Note: the PDK is modified. The flow below ran on ASAP7 with modified .lib files, in which the cells' delays, pin capacitances and power were randomly rescaled. The results are therefore not those of the original ASAP7. The other PDK files (.lef, .gds, wire RC) are unchanged.

[config.mk]
export PLATFORM = asap7
export DESIGN_NAME = router_pkt_fsm
export DESIGN_NICKNAME = d
export VERILOG_FILES = /design/src/rtl/router_pkt_fsm.sv
export SDC_FILE = /design/constraint.sdc
export NUM_CORES = 1
export LEC_CHECK = 0
export BUFFER_PORTS_ARGS = -buffer_cell BUFx2_ASAP7_75t_R
export CORE_UTILIZATION = 50
export CORNER = TC
export CTS_BUF_LIST = BUFx4_ASAP7_75t_R
export CTS_CLUSTER_DIAMETER = 25
export DETAILED_ROUTE_END_ITERATION = 8
export GPL_TIMING_DRIVEN = 0
export HOLD_SLACK_MARGIN = 6.0
export PLACE_DENSITY = 0.87
export RECOVER_POWER = 50
export SETUP_SLACK_MARGIN = 30.0
export SYNTH_ARGS = -nofsm -noshare
export SYNTH_HDL_FRONTEND = slang
export SYNTH_SLANG_ARGS = --single-unit
export TC_NLDM_LIB_FILES = /design/modified/asap7sc7p5t_AO_RVT_TT_nldm_211120.lib /design/modified/asap7sc7p5t_INVBUF_RVT_TT_nldm_220122.lib /design/modified/asap7sc7p5t_OA_RVT_TT_nldm_211120.lib /design/modified/asap7sc7p5t_SIMPLE_RVT_TT_nldm_211120.lib /design/modified/asap7sc7p5t_SEQ_RVT_TT_nldm_220123.lib
[constraint.sdc]
# times in ps, capacitances in fF
create_clock -name clock -period 230 [get_ports clock]
set_input_delay 11.5 -clock clock [delete_from_list [all_inputs] [get_ports clock]]
set_output_delay 11.5 -clock clock [all_outputs]
set_load 2 [all_outputs]
[src/rtl/router_pkt_fsm.sv]
// Packet-sequencing controller for the 1-to-NUM_DEST router: header decode, FIFO-drain wait,
// and phase strobes for the register datapath, plus FIFO write-enable and source back-pressure.
//
// state              | meaning
// DECODE_ADDRESS     | idle, waiting for a valid header byte
// WAIT_TILL_EMPTY    | header accepted, destination FIFO still draining
// LOAD_FIRST_DATA    | header byte loaded into the datapath
// LOAD_DATA          | payload bytes streaming into the FIFO
// FIFO_FULL_STATE    | destination full, datapath holds its byte
// LOAD_AFTER_FULL    | held byte written once the FIFO has room
// LOAD_PARITY        | parity byte written
// CHECK_PARITY_ERROR | parity compare, internal register reset
module router_pkt_fsm #(
  parameter int NUM_DEST = 3
) (
  input  logic                clock,
  input  logic                reset,
  input  logic                pkt_valid,
  input  logic [1:0]          data_in,
  input  logic                fifo_full,
  input  logic [NUM_DEST-1:0] fifo_empty,
  input  logic [NUM_DEST-1:0] soft_reset,
  input  logic                parity_done,
  input  logic                low_packet_valid,
  output logic                detect_add,
  output logic                lfd_state,
  output logic                ld_state,
  output logic                full_state,
  output logic                laf_state,
  output logic                rst_int_reg,
  output logic                write_enb_reg,
  output logic                busy,
  output logic [1:0]          addr_q
);

  typedef enum logic [2:0] {
    DECODE_ADDRESS,
    WAIT_TILL_EMPTY,
    LOAD_FIRST_DATA,
    LOAD_DATA,
    FIFO_FULL_STATE,
    LOAD_AFTER_FULL,
    LOAD_PARITY,
    CHECK_PARITY_ERROR
  } state_t;

  state_t     state, state_n;
  logic [1:0] addr_n;
  logic       hdr_valid, hdr_empty, addr_empty, addr_soft;

  assign hdr_valid = (32'(data_in) < NUM_DEST);

  // Per-destination selects via compare loop so an out-of-range address never indexes past the vector.
  always_comb begin
    hdr_empty  = 1'b0;
    addr_empty = 1'b0;
    addr_soft  = 1'b0;
    for (int i = 0; i < NUM_DEST; i++) begin
      if (data_in == 2'(i)) hdr_empty = fifo_empty[i];
      if (addr_q == 2'(i)) begin
        addr_empty = fifo_empty[i];
        addr_soft  = soft_reset[i];
      end
    end
  end

  always_comb begin
    state_n = state;
    addr_n  = addr_q;
    case (state)
      DECODE_ADDRESS: begin
        if (pkt_valid && hdr_valid) begin
          addr_n  = data_in;
          state_n = hdr_empty ? LOAD_FIRST_DATA : WAIT_TILL_EMPTY;
        end
      end
      WAIT_TILL_EMPTY:    state_n = addr_empty ? LOAD_FIRST_DATA : WAIT_TILL_EMPTY;
      LOAD_FIRST_DATA:    state_n = LOAD_DATA;
      LOAD_DATA: begin
        if (fifo_full)       state_n = FIFO_FULL_STATE;
        else if (!pkt_valid) state_n = LOAD_PARITY;
        else                 state_n = LOAD_DATA;
      end
      FIFO_FULL_STATE:    state_n = fifo_full ? FIFO_FULL_STATE : LOAD_AFTER_FULL;
      LOAD_AFTER_FULL: begin
        if (parity_done)           state_n = DECODE_ADDRESS;
        else if (low_packet_valid) state_n = LOAD_PARITY;
        else                       state_n = LOAD_DATA;
      end
      LOAD_PARITY:        state_n = CHECK_PARITY_ERROR;
      CHECK_PARITY_ERROR: state_n = fifo_full ? FIFO_FULL_STATE : DECODE_ADDRESS;
      default:            state_n = DECODE_ADDRESS;
    endcase
    // A read-timeout on the active destination aborts the packet; addr_q is kept.
    if (state != DECODE_ADDRESS && addr_soft) state_n = DECODE_ADDRESS;
  end

  // Outputs are registered from the next state, so they always equal the decode of the current state.
  always_ff @(posedge clock or posedge reset) begin
    if (reset) begin
      state         <= DECODE_ADDRESS;
      addr_q        <= 2'd0;
      detect_add    <= 1'b1;
      lfd_state     <= 1'b0;
      ld_state      <= 1'b0;
      full_state    <= 1'b0;
      laf_state     <= 1'b0;
      rst_int_reg   <= 1'b0;
      write_enb_reg <= 1'b0;
      busy          <= 1'b0;
    end else begin
      state         <= state_n;
      addr_q        <= addr_n;
      detect_add    <= (state_n == DECODE_ADDRESS);
      lfd_state     <= (state_n == LOAD_FIRST_DATA);
      ld_state      <= (state_n == LOAD_DATA);
      full_state    <= (state_n == FIFO_FULL_STATE);
      laf_state     <= (state_n == LOAD_AFTER_FULL);
      rst_int_reg   <= (state_n == CHECK_PARITY_ERROR);
      write_enb_reg <= (state_n == LOAD_DATA) || (state_n == LOAD_PARITY) ||
                       (state_n == LOAD_AFTER_FULL);
      busy          <= (state_n != DECODE_ADDRESS) && (state_n != LOAD_DATA);
    end
  end

endmodule

[asap7_excerpts/config.mk]
# Excerpt of asap7/config.mk
# The design's config.mk overrides what is set with ?=.
export DONT_USE_CELLS          = *x1p*_ASAP7* *xp*_ASAP7*
export DONT_USE_CELLS          += SDF* ICG*
export IO_PLACER_H             ?= M4
export IO_PLACER_V             ?= M5
export PLACE_DENSITY ?= 0.60
export MIN_ROUTING_LAYER       ?= M2
export MIN_CLK_ROUTING_LAYER   ?= M4
export MAX_ROUTING_LAYER       ?= M7
[asap7_excerpts/tech.lef]
# Excerpt of asap7/lef/asap7_tech_1x_201209.lef
LAYER M2
  TYPE ROUTING ;
  DIRECTION HORIZONTAL ;
  WIDTH 0.018 ;
  PITCH 0.045 0.036 ;
END M2
LAYER M3
  TYPE ROUTING ;
  DIRECTION VERTICAL ;
  PITCH 0.036 ;
  WIDTH 0.018 ;
END M3
LAYER M4
  TYPE ROUTING ;
  DIRECTION HORIZONTAL ;
  PITCH 0.048 ;
  WIDTH 0.024 ;
END M4
LAYER M5
  TYPE ROUTING ;
  DIRECTION VERTICAL ;
  PITCH 0.048 ;
  WIDTH 0.024 ;
END M5
LAYER M6
  TYPE ROUTING ;
  DIRECTION HORIZONTAL ;
  PITCH 0.064 ;
  WIDTH 0.032 ;
END M6
LAYER M7
  TYPE ROUTING ;
  DIRECTION VERTICAL ;
  PITCH 0.064 ;
  WIDTH 0.032 ;
  TYPE ROUTING ;
  DIRECTION VERTICAL ;
END M7
# Excerpt of asap7/lef/asap7sc7p5t_28_R_1x_220121a.lef
SITE asap7sc7p5t
  CLASS CORE ;
  SIZE 0.054 BY 0.270 ;
END asap7sc7p5t
[asap7_excerpts/setRC.tcl]
# Excerpt of asap7/setRC.tcl
# Resistance in kohm and capacitance in fF, per um of wire. Final timing uses extracted values instead.
set_layer_rc -layer M2 -resistance 4.62311E-02 -capacitance 1.84542E-01
set_layer_rc -layer M3 -resistance 3.63251E-02 -capacitance 1.53955E-01
set_layer_rc -layer M4 -resistance 2.03083E-02 -capacitance 1.89434E-01
set_layer_rc -layer M5 -resistance 1.93005E-02 -capacitance 1.71593E-01
set_layer_rc -layer M6 -resistance 1.18619E-02 -capacitance 1.76146E-01
set_layer_rc -layer M7 -resistance 1.25311E-02 -capacitance 1.47030E-01
set_wire_rc -signal -resistance 3.23151E-02 -capacitance 1.73323E-01
set_wire_rc -clock -resistance 5.13971E-02 -capacitance 1.44549E-01
[asap7_excerpts/modified/cells.lib]
/* modified .lib (not the original values) */
/* An excerpt, not the whole library; the values are the modified ones that the flow read. Cells:
   for some kinds of gate, the type with the most instances after synthesis (run 1). It also covers
   part of the worst setup path after synthesis (run 1). Delay tables are given for some arcs of
   that path, cut to the rows and columns near its slews and loads. Where several tables fit an
   arc's edges, the slowest sets its delay; tables that set no delay on this path are left out.
   Further tables are examples, with their first few index points only. Units and nominal
   conditions, the same in each file, are given once. Everything else is left out. */
/* /design/modified/asap7sc7p5t_AO_RVT_TT_nldm_211120.lib (modified) */
library (asap7sc7p5t_AO_RVT_TT_nldm_211120) {
  delay_model : table_lookup;
  capacitive_load_unit (1,ff);
  leakage_power_unit : "1pW";
  time_unit : "1ps";
  voltage_unit : "1V";
  nom_voltage : 0.7;
  lu_table_template (delay_template_7x7_x1) {
    variable_1 : input_net_transition;
    variable_2 : total_output_net_capacitance;
  }
  power_lut_template (power_template_7x7_x1) {
    variable_1 : input_transition_time;
    variable_2 : total_output_net_capacitance;
  }
  cell (AO21x1_ASAP7_75t_R) {
    area : 0.08748;
    leakage_power () {
      value : 123.76;
    }
    pin (Y) {
      direction : output;
      function : "(A1 * A2) + (B)";
      internal_power () {
        related_pin : "B";
        when : "(!A1 * !A2)";
        rise_power (power_template_7x7_x1) {
          index_1 ("5, 10");
          index_2 ("0.72, 1.44");
          values ( \
            "0.0768147, 0.0798958", \
            "0.0736531, 0.0765601" \
          );
        }
      }
    }
    pin (A1) {
      direction : input;
      capacitance : 0.650549;
    }
    pin (A2) {
      direction : input;
      capacitance : 0.666923;
    }
    pin (B) {
      direction : input;
      capacitance : 0.667762;
    }
  }
  cell (AO32x1_ASAP7_75t_R) {
    area : 0.11664;
    pin (Y) {
      direction : output;
      function : "(A1 * A2 * A3) + (B1 * B2)";
      timing () {
        related_pin : "B2";
        timing_sense : positive_unate;
        timing_type : combinational;
        when : "(A1 * A2 * !A3 * B1)";
        cell_rise (delay_template_7x7_x1) {
          index_1 ("5, 10");
          index_2 ("1.44, 2.88, 5.76");
          values ( \
            "19.4484, 24.3229, 33.0434", \
            "20.2734, 25.14, 33.8636" \
          );
        }
      }
    }
    pin (A1) {
      direction : input;
      capacitance : 0.587807;
    }
    pin (A2) {
      direction : input;
      capacitance : 0.48774;
    }
    pin (A3) {
      direction : input;
      capacitance : 0.544433;
    }
    pin (B1) {
      direction : input;
      capacitance : 0.51837;
    }
    pin (B2) {
      direction : input;
      capacitance : 0.469326;
    }
  }
}
/* /design/modified/asap7sc7p5t_INVBUF_RVT_TT_nldm_220122.lib (modified) */
library (asap7sc7p5t_INVBUF_RVT_TT_nldm_211120) {
  lu_table_template (delay_template_7x7_x1) {
    variable_1 : input_net_transition;
    variable_2 : total_output_net_capacitance;
  }
  power_lut_template (power_template_7x7_x1) {
    variable_1 : input_transition_time;
    variable_2 : total_output_net_capacitance;
  }
  cell (BUFx6f_ASAP7_75t_R) {
    area : 0.1458;
    leakage_power () {
      value : 413.365;
    }
    pin (Y) {
      direction : output;
      function : "A";
      timing () {
        related_pin : "A";
        timing_sense : positive_unate;
        timing_type : combinational;
        cell_rise (delay_template_7x7_x1) {
          index_1 ("10, 20, 40");
          index_2 ("2.88, 5.76, 11.52, 23.04");
          values ( \
            "14.2853, 16.3877, 20.0926, 27.0062", \
            "17.1612, 19.255, 22.9446, 29.852", \
            "21.498, 23.6559, 27.386, 34.3279" \
          );
        }
      }
    }
    pin (A) {
      direction : input;
      capacitance : 1.57576;
    }
  }
  cell (INVx1_ASAP7_75t_R) {
    area : 0.04374;
    leakage_power () {
      value : 29.1605;
    }
    pin (Y) {
      direction : output;
      function : "!A";
      internal_power () {
        related_pin : "A";
        rise_power (power_template_7x7_x1) {
          index_1 ("5, 10");
          index_2 ("0.72, 1.44");
          values ( \
            "0.0790244, 0.0810921", \
            "0.075554, 0.0775047" \
          );
        }
      }
    }
    pin (A) {
      direction : input;
      capacitance : 0.607529;
    }
  }
  cell (INVx3_ASAP7_75t_R) {
    area : 0.0729;
    pin (Y) {
      direction : output;
      function : "!A";
      timing () {
        related_pin : "A";
        timing_sense : negative_unate;
        timing_type : combinational;
        cell_rise (delay_template_7x7_x1) {
          index_1 ("40, 80");
          index_2 ("1.44, 2.88, 5.76");
          values ( \
            "10.766, 14.1785, 19.2597", \
            "14.454, 19.1703, 26.1532" \
          );
        }
      }
    }
    pin (A) {
      direction : input;
      capacitance : 1.73152;
    }
  }
}
/* /design/modified/asap7sc7p5t_OA_RVT_TT_nldm_211120.lib (modified) */
library (asap7sc7p5t_OA_RVT_TT_nldm_211120) {
  lu_table_template (delay_template_7x7_x1) {
    variable_1 : input_net_transition;
    variable_2 : total_output_net_capacitance;
  }
  cell (OA21x2_ASAP7_75t_R) {
    area : 0.10206;
    leakage_power () {
      value : 103.137;
    }
    pin (Y) {
      direction : output;
      function : "(A1 * B) + (A2 * B)";
      timing () {
        related_pin : "A1";
        timing_sense : positive_unate;
        timing_type : combinational;
        cell_rise (delay_template_7x7_x1) {
          index_1 ("5, 10, 20");
          index_2 ("1.44, 2.88, 5.76");
          values ( \
            "26.0833, 30.6437, 38.5592", \
            "27.964, 32.5214, 40.427", \
            "32.0575, 36.5457, 44.4652" \
          );
        }
      }
    }
    pin (A1) {
      direction : input;
      capacitance : 0.582418;
    }
    pin (A2) {
      direction : input;
      capacitance : 0.614136;
    }
    pin (B) {
      direction : input;
      capacitance : 0.601287;
    }
  }
}
/* /design/modified/asap7sc7p5t_SIMPLE_RVT_TT_nldm_211120.lib (modified) */
library (asap7sc7p5t_SIMPLE_RVT_TT_nldm_211120) {
  lu_table_template (delay_template_7x7_x1) {
    variable_1 : input_net_transition;
    variable_2 : total_output_net_capacitance;
  }
  cell (AND3x1_ASAP7_75t_R) {
    area : 0.08748;
    leakage_power () {
      value : 60.456;
    }
    pin (Y) {
      direction : output;
      function : "(A * B * C)";
      timing () {
        related_pin : "C";
        timing_sense : positive_unate;
        timing_type : combinational;
        cell_rise (delay_template_7x7_x1) {
          index_1 ("10, 20");
          index_2 ("0.72, 1.44, 2.88");
          values ( \
            "27.1985, 31.3899, 38.6263", \
            "29.1601, 33.3405, 40.5595" \
          );
        }
      }
    }
    pin (A) {
      direction : input;
      capacitance : 0.60155;
    }
    pin (B) {
      direction : input;
      capacitance : 0.564075;
    }
    pin (C) {
      direction : input;
      capacitance : 0.563336;
    }
  }
  cell (NAND2x1_ASAP7_75t_R) {
    area : 0.08748;
    leakage_power () {
      value : 79.3749;
    }
    pin (Y) {
      direction : output;
      function : "(!A) + (!B)";
      timing () {
        related_pin : "A";
        timing_sense : negative_unate;
        timing_type : combinational;
        cell_rise (delay_template_7x7_x1) {
          index_1 ("5, 10, 20");
          index_2 ("0.72, 1.44, 2.88");
          values ( \
            "8.19791, 10.5396, 15.107", \
            "9.55307, 11.9717, 16.5238", \
            "12.4431, 14.8161, 19.4246" \
          );
        }
      }
    }
    pin (A) {
      direction : input;
      capacitance : 1.32685;
    }
    pin (B) {
      direction : input;
      capacitance : 1.32704;
    }
  }
  cell (NOR3x1_ASAP7_75t_R) {
    area : 0.16038;
    leakage_power () {
      value : 91.8123;
    }
    pin (Y) {
      direction : output;
      function : "(!A * !B * !C)";
      timing () {
        related_pin : "A";
        timing_sense : negative_unate;
        timing_type : combinational;
        cell_rise (delay_template_7x7_x1) {
          index_1 ("5, 10, 20");
          index_2 ("0.72, 1.44, 2.88");
          values ( \
            "7.14741, 9.47786, 14.0047", \
            "8.19788, 10.5929, 15.0861", \
            "10.0674, 12.8217, 17.3341" \
          );
        }
      }
    }
    pin (A) {
      direction : input;
      capacitance : 1.55269;
    }
    pin (B) {
      direction : input;
      capacitance : 1.50829;
    }
    pin (C) {
      direction : input;
      capacitance : 1.45754;
    }
  }
  cell (OR3x1_ASAP7_75t_R) {
    area : 0.08748;
    leakage_power () {
      value : 61.2476;
    }
    pin (Y) {
      direction : output;
      function : "(A) + (B) + (C)";
      timing () {
        related_pin : "B";
        timing_sense : positive_unate;
        timing_type : combinational;
        cell_rise (delay_template_7x7_x1) {
          index_1 ("10, 20, 40");
          index_2 ("0.72, 1.44");
          values ( \
            "12.6068, 15.0924", \
            "15.0631, 17.5659", \
            "18.4257, 20.9536" \
          );
        }
      }
    }
    pin (A) {
      direction : input;
      capacitance : 0.763047;
    }
    pin (B) {
      direction : input;
      capacitance : 0.71345;
    }
    pin (C) {
      direction : input;
      capacitance : 0.713819;
    }
  }
  cell (TIEHIx1_ASAP7_75t_R) {
    area : 0.04374;
    leakage_power () {
      value : 1.06974;
    }
    pin (H) {
      direction : output;
      function : "1";
    }
  }
  cell (XNOR2x1_ASAP7_75t_R) {
    area : 0.17496;
    leakage_power () {
      value : 178.908;
    }
    pin (Y) {
      direction : output;
      function : "(A * B) + (!A * !B)";
      timing () {
        related_pin : "A";
        timing_sense : positive_unate;
        timing_type : combinational;
        when : "B";
        cell_rise (delay_template_7x7_x1) {
          index_1 ("5, 10");
          index_2 ("0.72, 1.44, 2.88");
          values ( \
            "15.4388, 17.1793, 19.9565", \
            "16.5886, 18.2525, 21.0935" \
          );
        }
      }
    }
    pin (A) {
      direction : input;
      capacitance : 1.51956;
    }
    pin (B) {
      direction : input;
      capacitance : 1.51635;
    }
  }
}
/* /design/modified/asap7sc7p5t_SEQ_RVT_TT_nldm_220123.lib (modified) */
library (asap7sc7p5t_SEQ_RVT_TT_nldm_220123) {
  lu_table_template (delay_template_7x7) {
    variable_1 : input_net_transition;
    variable_2 : total_output_net_capacitance;
  }
  power_lut_template (passive_power_template_7x1) {
    variable_1 : input_transition_time;
  }
  cell (DFFASRHQNx1_ASAP7_75t_R) {
    area : 0.37908;
    leakage_power () {
      value : 227.958;
    }
    pin (QN) {
      direction : output;
      function : "IQN";
      timing () {
        related_pin : "CLK";
        timing_sense : non_unate;
        timing_type : rising_edge;
        cell_fall (delay_template_7x7) {
          index_1 ("5, 10");
          index_2 ("2.88, 5.76, 11.52, 23.04");
          values ( \
            "47.7234, 57.2582, 72.6046, 100.136", \
            "48.9512, 58.4859, 73.8357, 101.365" \
          );
        }
      }
    }
    pin (CLK) {
      direction : input;
      capacitance : 0.680462;
      internal_power () {
        when : "(!D * !RESETN * !SETN * !QN)";
        rise_power (passive_power_template_7x1) {
          index_1 ("5, 10, 20");
          values ( \
            "0.237642, 0.235056, 0.230713" \
          );
        }
      }
    }
    pin (D) {
      direction : input;
      capacitance : 0.825668;
    }
    pin (RESETN) {
      direction : input;
      capacitance : 1.08749;
    }
    pin (SETN) {
      direction : input;
      capacitance : 1.58679;
    }
    ff (IQN,IQNN) {
      clear : "!SETN";
      clocked_on : "CLK";
      next_state : "!D";
      preset : "!RESETN";
    }
  }
}
Results with the modified .lib:
[The excerpt's cells in the synthesized netlist (run 1)]
Instances and area
  INVx1: count 18, area 0.787 um^2
  DFFASRHQNx1: count 13, area 4.928 um^2
  AO21x1: count 11, area 0.962 um^2
  AND3x1: count 9, area 0.787 um^2
  OR3x1: count 6, area 0.525 um^2
  OA21x2: count 3, area 0.306 um^2
  BUFx6f: count 2, area 0.292 um^2
  AO32x1: count 2, area 0.233 um^2
  NAND2x1: count 2, area 0.175 um^2
  XNOR2x1: count 1, area 0.175 um^2
  NOR3x1: count 1, area 0.160 um^2
  INVx3: count 1, area 0.073 um^2
  TIEHIx1: count 1, area 0.044 um^2
  other types (17): count 26, area 3.164 um^2
  total: count 96, area 12.612 um^2

[Slew, load and delay along the worst setup path after synthesis (run 1)]
OpenSTA, ideal clock, no wires.
Launch
  kind: register to register
  clock arrival at the launching flip-flop: 0.0 ps
Arc by arc
  DFFASRHQNx1: pins CLK -> QN, transitions rise -> fall, slew at the input 0.0 ps, output load 5.82 fF, arc delay 56.2 ps
  INVx3: pins A -> Y, transitions fall -> rise, slew at the input 40.3 ps, output load 4.50 fF, arc delay 17.1 ps
  AND3x1: pins A -> Y, transitions rise -> rise, slew at the input 19.5 ps, output load 2.27 fF, arc delay 37.4 ps
  AO211x2: pins B -> Y, transitions rise -> rise, slew at the input 29.2 ps, output load 0.47 fF, arc delay 20.7 ps
  AO32x1: pins B2 -> Y, transitions rise -> rise, slew at the input 7.0 ps, output load 1.57 fF, arc delay 20.2 ps
  BUFx6f: pins A -> Y, transitions rise -> rise, slew at the input 15.2 ps, output load 8.81 fF, arc delay 19.8 ps
  AND3x1: pins C -> Y, transitions rise -> rise, slew at the input 15.0 ps, output load 0.70 fF, arc delay 28.1 ps
  OR3x1: pins B -> Y, transitions rise -> rise, slew at the input 14.2 ps, output load 0.83 fF, arc delay 14.0 ps
At the end point
  arrival time: 213.5 ps
  data required time: 216.6 ps
  slack: 3.1 ps

Results with the modified .lib:
==> results_dict.tcl, run 1 <==
set metrics [dict create \
    outcome "finished with violations" \
    violations "setup timing" \
    required_ps 260 \
    clk_pin_slew_ps 17 \
    syn_area_sq_um 12.6 \
    grt_pass1_wl_um 393 \
    vias 1020 \
    track_usage 0.0618 \
    die_area_sq_um 49.3 \
    fin_crit_ps 231 \
    fmax_mhz 4320 \
    rsz0062_at_grt "yes" \
    fin_area_sq_um 17.6 \
    cts_buffers 3 \
    nFillCells 118 \
    relSlewSlack 0.607 \
    grt_pass1_vias 985 \
    tightest_slew_ps 126 \
    cts_tree "built" \
    globalplace.congestion 0.510 \
    start_util 0.522 \
    htreeDepth 1 \
    ir_drop_v 0.0148 \
    largestRegisters "state: 3 flops, addr_q: 2 flops" \
    cts.path.max_buffers 2 \
    drc_errors 0 \
    synth_seq_cells 13 \
    seqCellArea_sq_um 4.93 \
    ys_types 30 \
    synth_async_sr_flop_share 1.00 \
    numClockSinks 13 \
    die_h_um 7.02 \
    yosysSeqAreaShare 0.391 \
    grt.overflow.total 0 \
    grt_max_degree 14 \
    io_pins 24 \
    setup_viol_count_final 2 \
    power_density_nw_per_um2 30100 \
    syn2layout_area_growth_pct 39.9 \
    slew_violations 0 \
    nets 163 \
    first_pass_iters 3 \
    r2r-start "state[1]" \
    worst_setup_path_end_kind "flip-flop" \
    startpoint_type "flip-flop" \
    finalHoldViolations 0 \
    yosys_warnings 1 \
    portBuffers 23 \
    largest_reg_flops 3 \
    rows 18 \
    clock_skew_ps 2.28 \
    critPathKind "flip-flop to flip-flop" \
    multiInputGateArea_sq_um 6.37 \
    routedWlPerCell_um 1.27 \
    coreArea_sq_um 24.1 \
    vias_per_cell 5.54 \
    drt-total-wl_um 234 \
    crit_path_start "state[1]" \
    placed_cell_area_sq_um 16.1 \
    dieWidth_um 7.02 \
    drv_cap 0 \
    worstPathArrival_ps 262 \
    p_leak_nw 10.4 \
    num_antenna_cells 0 \
    top_register "state" \
    power_mw 0.530 \
    synthCells 96 \
    drive_gt1_frac 0.459 \
    synth_ff_type "DFFASRHQNx1" \
    avgSynthCellArea_sq_um 0.131 \
    finalCritPeriodShare 1.01 \
    critPathMaxFanout 8 \
    setup_ws_ps -1.40 \
    insertion_delay_ps 44 \
    detailed_place_hpwl_um 179 \
    hold_class "input port to asynchronous set/reset pin" \
    r2r_slack_ps -1 \
    drtIter0Drc 19 \
    clockRootBuffer "BUFx4" \
    ant_nets 0 \
]
critical path, cell delays in order, from the launching register on:
cell	delay [ps]
DFFASRHQNx1	54
AND3x1	33
BUFx3	22
NAND2x1	8
AO21x1	17
AO32x1	25
BUFx6f	20
INVx4	7
AND3x1	29
metrics by stage:
stage	hold WS (ps)	setup WS, ps	TNS, ps	std cells	utilization
2_1_floorplan	30.7	6.13	0	108	-
3_3_place_gp	49.2	-3.78	-9.06	167	0.665
3_5_place_dp	50.0	-6.02	-14.7	167	0.665
4_1_cts	16.9	-2.41	-4.44	182	0.723
5_1_grt	17.0	-5.20	-13.6	184	0.731
6_report	17.0	-1.40	-2.10	184	0.731
Yosys cell counts, types with 2 or more instances:
library cell / number / area [sq um]
INVx1: 18 / 0.787
DFFASRHQNx1: 13 / 4.93
AO21x1: 11 / 0.962
AND3x1: 9 / 0.787
OR3x1: 6 / 0.525
AND2x2: 5 / 0.437
AO211x2: 3 / 0.700
OA21x2: 3 / 0.306
OR2x2: 3 / 0.262
AO32x1: 2 / 0.233
BUFx6f: 2 / 0.292
INVx2: 2 / 0.117
NAND2x1: 2 / 0.175
logic make-up after synthesis:
logic type / synth area share
AO/OA/AOI/OAI: 0.244
AND/OR/NAND/NOR: 0.234
buffers and inverters: 0.114
flip-flops: 0.391
XOR/XNOR: 0.0139
other: 0.00347
layer usage:
layer | wire length [um] | vias to the layer above | global-route usage | part of all wire
M1 | - | 408 | - | -
M2 | 77 | 542 | 0.103 | 0.33
M3 | 125 | 64 | 0.146 | 0.53
M4 | 25 | 6 | 0.0295 | 0.11
M5 | 5 | 0 | 0.0215 | 0.021
M6 | 0 | 0 | 0 | 0
M7 | 0 | - | 0 | 0
final timing paths:
path	endpoint	cells past startpoint
setup reg to reg	rst_int_reg	8
setup / recovery	rst_int_reg	8
hold reg to reg	addr_q[0]	3
min in group clock	addr_q[0]	3
max in group asynchronous	detect_add	3
hold / removal	state[0]	3
power by group:
part           internal, mW  leakage, nW  switching (mW)
registers            0.0919         1.67          0.0202
logic                 0.151         8.27           0.215
clock network        0.0244        0.482          0.0278
layout make-up:
type / instances / share of cell area
inverters: 22 / 0.0628
well taps: 36 / 0.0595
tie cells: 13 / 0.0322
multi-input cells: 57 / 0.361
plain buffers: 3 / 0.0215
flip-flops and latches: 13 / 0.279
repair buffers: 36 / 0.160
clock buffers: 4 / 0.0231
layout by cell type (no fill, tap or decap), types with 4 or more instances in the layout:
cell type / Yosys / final
OR3x1: 6 / 6
INVx1: 18 / 15
BUFx4: 0 / 4
INVx2: 2 / 5
BUFx2: 0 / 26
DFFASRHQNx1: 13 / 13
TIEHIx1: 1 / 13
BUFx3: 1 / 10
AO21x1: 11 / 11
AND3x1: 9 / 8
AND2x2: 5 / 4
timing repair:
item,4_1_cts,5_1_grt
pin swaps,7,6
endpoints found under the hold margin,14,0
endpoints found under the setup margin,10,10
hold buffers,3,0
setup buffers,8,2
gates resized for setup,2,0
Note: power is estimated with default switching activity, not from simulation.
==> run 2: changes to the inputs <==
--- a/config.mk
+++ b/config.mk
@@ -5,8 +5,9 @@
 export SDC_FILE = /design/constraint.sdc
 export NUM_CORES = 1
 export LEC_CHECK = 0
+export ABC_AREA = 1
 export BUFFER_PORTS_ARGS = -buffer_cell BUFx2_ASAP7_75t_R
-export CORE_UTILIZATION = 50
+export CORE_UTILIZATION = 51
 export CORNER = TC
 export CTS_BUF_LIST = BUFx4_ASAP7_75t_R
 export CTS_CLUSTER_DIAMETER = 25
Results with the modified .lib:
==> run 2 against run 1 <==
  * The run now ends clean
  * Utilization fell by 1.3 points
  * Non-clock buffer count is 2 higher
  * Power grew 6.6%
  * Critical endpoint is now lfd_state
  * Largest cell class unchanged
  * Largest power group unchanged
==> results_dict.tcl, run 2 <==
set metrics [dict create \
    synth_compound_area_frac 0.142 \
    r2r-start "addr_q[0]" \
    io_pins 24 \
    tightest_slew_ps 123 \
    wl_m4_um 16 \
    clockRootBuffer "BUFx4" \
    yosys_warnings 1 \
    power_mw 0.565 \
    synth_area_leaders "DFFASRHQNx1 32%, NOR2x1 10%, NAND2x1 9.6%" \
    relSlewSlack 0.616 \
    die_h_um 7.50 \
    slew_violations 0 \
    nets 197 \
    avgSynthCellArea_sq_um 0.122 \
    synth_common_cells "28 x INVx1, 18 x NOR2x1, 17 x NAND2x1" \
    grt_pass1_vias 1139 \
    coreArea_sq_um 29.5 \
    largestRegisters "state: 3 flops, addr_q: 2 flops" \
    vias_per_cell 5.01 \
    synth_top_cell_area_share 0.319 \
    startpoint_type "flip-flop" \
    start_util 0.524 \
    grt_pass1_wl_um 442 \
    r2r_slack_ps 7 \
    cts_tree "built" \
    finalHoldViolations 0 \
    synthCells 126 \
    globalplace.congestion 0.487 \
    fin_crit_ps 223 \
    holdPathEnd "addr_q[1]" \
    outcome "finished, final reports clean" \
    finalCritPeriodShare 0.969 \
    route.m3.wl_um 134 \
    synth_ff_type "DFFASRHQNx1" \
    portBuffers 23 \
    setup_tns_ps 0 \
    ir_drop_v 0.0158 \
    critPathMaxFanout 4 \
    htreeDepth 1 \
    synth.most_common_cell "INVx1" \
    yosysSeqAreaShare 0.319 \
    final_common_cell "INVx1" \
    detailed_place_hpwl_um 208 \
    nFillCells 155 \
    routedWlPerCell_um 1.11 \
    drc_errors 0 \
    syn2layout_area_growth_pct 37.0 \
    largest_reg_flops 3 \
    drv_cap 0 \
    insertion_delay_ps 43 \
    power_density_nw_per_um2 26800 \
    rows 20 \
    m2Wirelength_um 84 \
    num_antenna_cells 0 \
    p_leak_nw 13.1 \
    die_area_sq_um 56.2 \
    clock_skew_ps 2.22 \
    hold_class "input port to flip-flop" \
    drive_gt1_frac 0.374 \
    yosys.area.top_type "DFFASRHQNx1" \
    synthXorXnorAreaFrac 0 \
    grt.overflow.total 0 \
    top_register "state" \
    yosys.area_share.simple 0.412 \
    synth_comb_area_leader "simple AND/OR/NAND/NOR gates" \
    dieWidth_um 7.50 \
    critPathKind "flip-flop to flip-flop" \
    rsz0062_at_grt "yes" \
    numClockSinks 13 \
    cts_buffers 3 \
    ant_nets 0 \
    synth_async_sr_flop_share 1.00 \
    cts.path.max_buffers 2 \
    r2r_end "lfd_state" \
    fmax_mhz 4480 \
    synthAdderAreaFrac 0 \
    rr_worst_depth 8 \
    clk_pin_slew_ps 17 \
    drtIter0Drc 10 \
    track_usage 0.0589 \
    drt-total-wl_um 246 \
    worst_setup_path_end_kind "flip-flop" \
    grt_max_degree 14 \
    vias 1112 \
    holdCritStartpoint "data_in[1]" \
    layout_common_cells "27 x INVx1, 24 x BUFx2, 16 x NOR2x1, 16 x NAND2x1, 14 x BUFx3" \
    syn_area_sq_um 15.4 \
    ys_types 20 \
    setup_viol_count_final 0 \
    hold_depth 4 \
    synth_seq_cells 13 \
    required_ps 260 \
    first_pass_iters 2 \
    worstPathArrival_ps 253 \
]
## run 2: cell count changes after synthesis, moves of 6 or more
| cell | change |
|---|---|
| AND3x1 | -9 |
| AOI21x1 | +8 |
| INVx1 | +10 |
| NAND2x1 | +15 |
| NAND3x1 | +7 |
| NOR2x1 | +17 |
| OR3x1 | -6 |
## run 2: metrics by stage
step	cell area, sq um	hold slack (ps)	instances	utilization	worst slack [ps]
2_1_floorplan	16.0	31.9	138	-	17.3
3_3_place_gp	18.9	48.9	201	0.640	6.55
3_5_place_dp	18.9	49.9	201	0.640	4.23
4_1_cts	20.7	6.14	219	0.704	7.52
5_1_grt	21.1	6.78	222	0.717	2.54
6_report	21.1	6.49	222	0.717	7.02
## run 2: where the power goes
group | total (mW) | internal (mW) | switching (mW)
combinational | 0.412 | 0.130 | 0.282
clock | 0.0508 | 0.0244 | 0.0264
sequential | 0.102 | 0.0831 | 0.0193
## run 2: area by class of cell
cell class                 instances  area [sq um]  share of cell area
multi-input combinational         75          8.86               0.420
tie                               13         0.569              0.0269
inverter                          36          1.78              0.0842
buffer                             1         0.146             0.00690
timing repair buffer              40          3.27               0.155
clock buffer                       4         0.408              0.0193
sequential                        13          4.93               0.233
tap                               40          1.17              0.0552
## run 2: worst max-delay path, stage by stage, from the launching register on
cell	delay (ps)
DFFASRHQNx1	63
BUFx3	26
NOR3x1	14
NOR2x2	13
BUFx6f	17
NAND3x2	9
NAND2x1	12
NAND2x1	19
AND3x2	35
## run 2: cell families after synthesis
kind of cell / after synthesis
simple gates: 56
buf+inv: 37
compound gates: 19
flops: 13
other cells: 1
## run 2: worst max path at each step
stage / from / end / slack, ps
2_1_floorplan: state[1] / lfd_state / 17
3_3_place_gp: addr_q[0] / write_enb_reg / 7
3_5_place_dp: state[2] / lfd_state / 4
4_1_cts: addr_q[0] / lfd_state / 8
5_1_grt: addr_q[0] / lfd_state / 3
6_report: addr_q[0] / lfd_state / 7
## run 2: metal layers
metal	global-route usage	vias up	part of all wire
M1	-	473	-
M2	0.110	587	0.34
M3	0.132	42	0.54
M4	0.0131	10	0.065
M5	0.0296	0	0.045
M6	0	0	0
M7	0	-	0
## run 2: repair_timing
| action | CTS | global route |
|---|---|---|
| setup endpoints to repair | 9 | 10 |
| endpoints found under the hold margin | 12 | 0 |
| pin swaps | 11 | 10 |
| hold buffers | 1 | 0 |
| setup buffers | 13 | 3 |
| resized for setup | 4 | 1 |
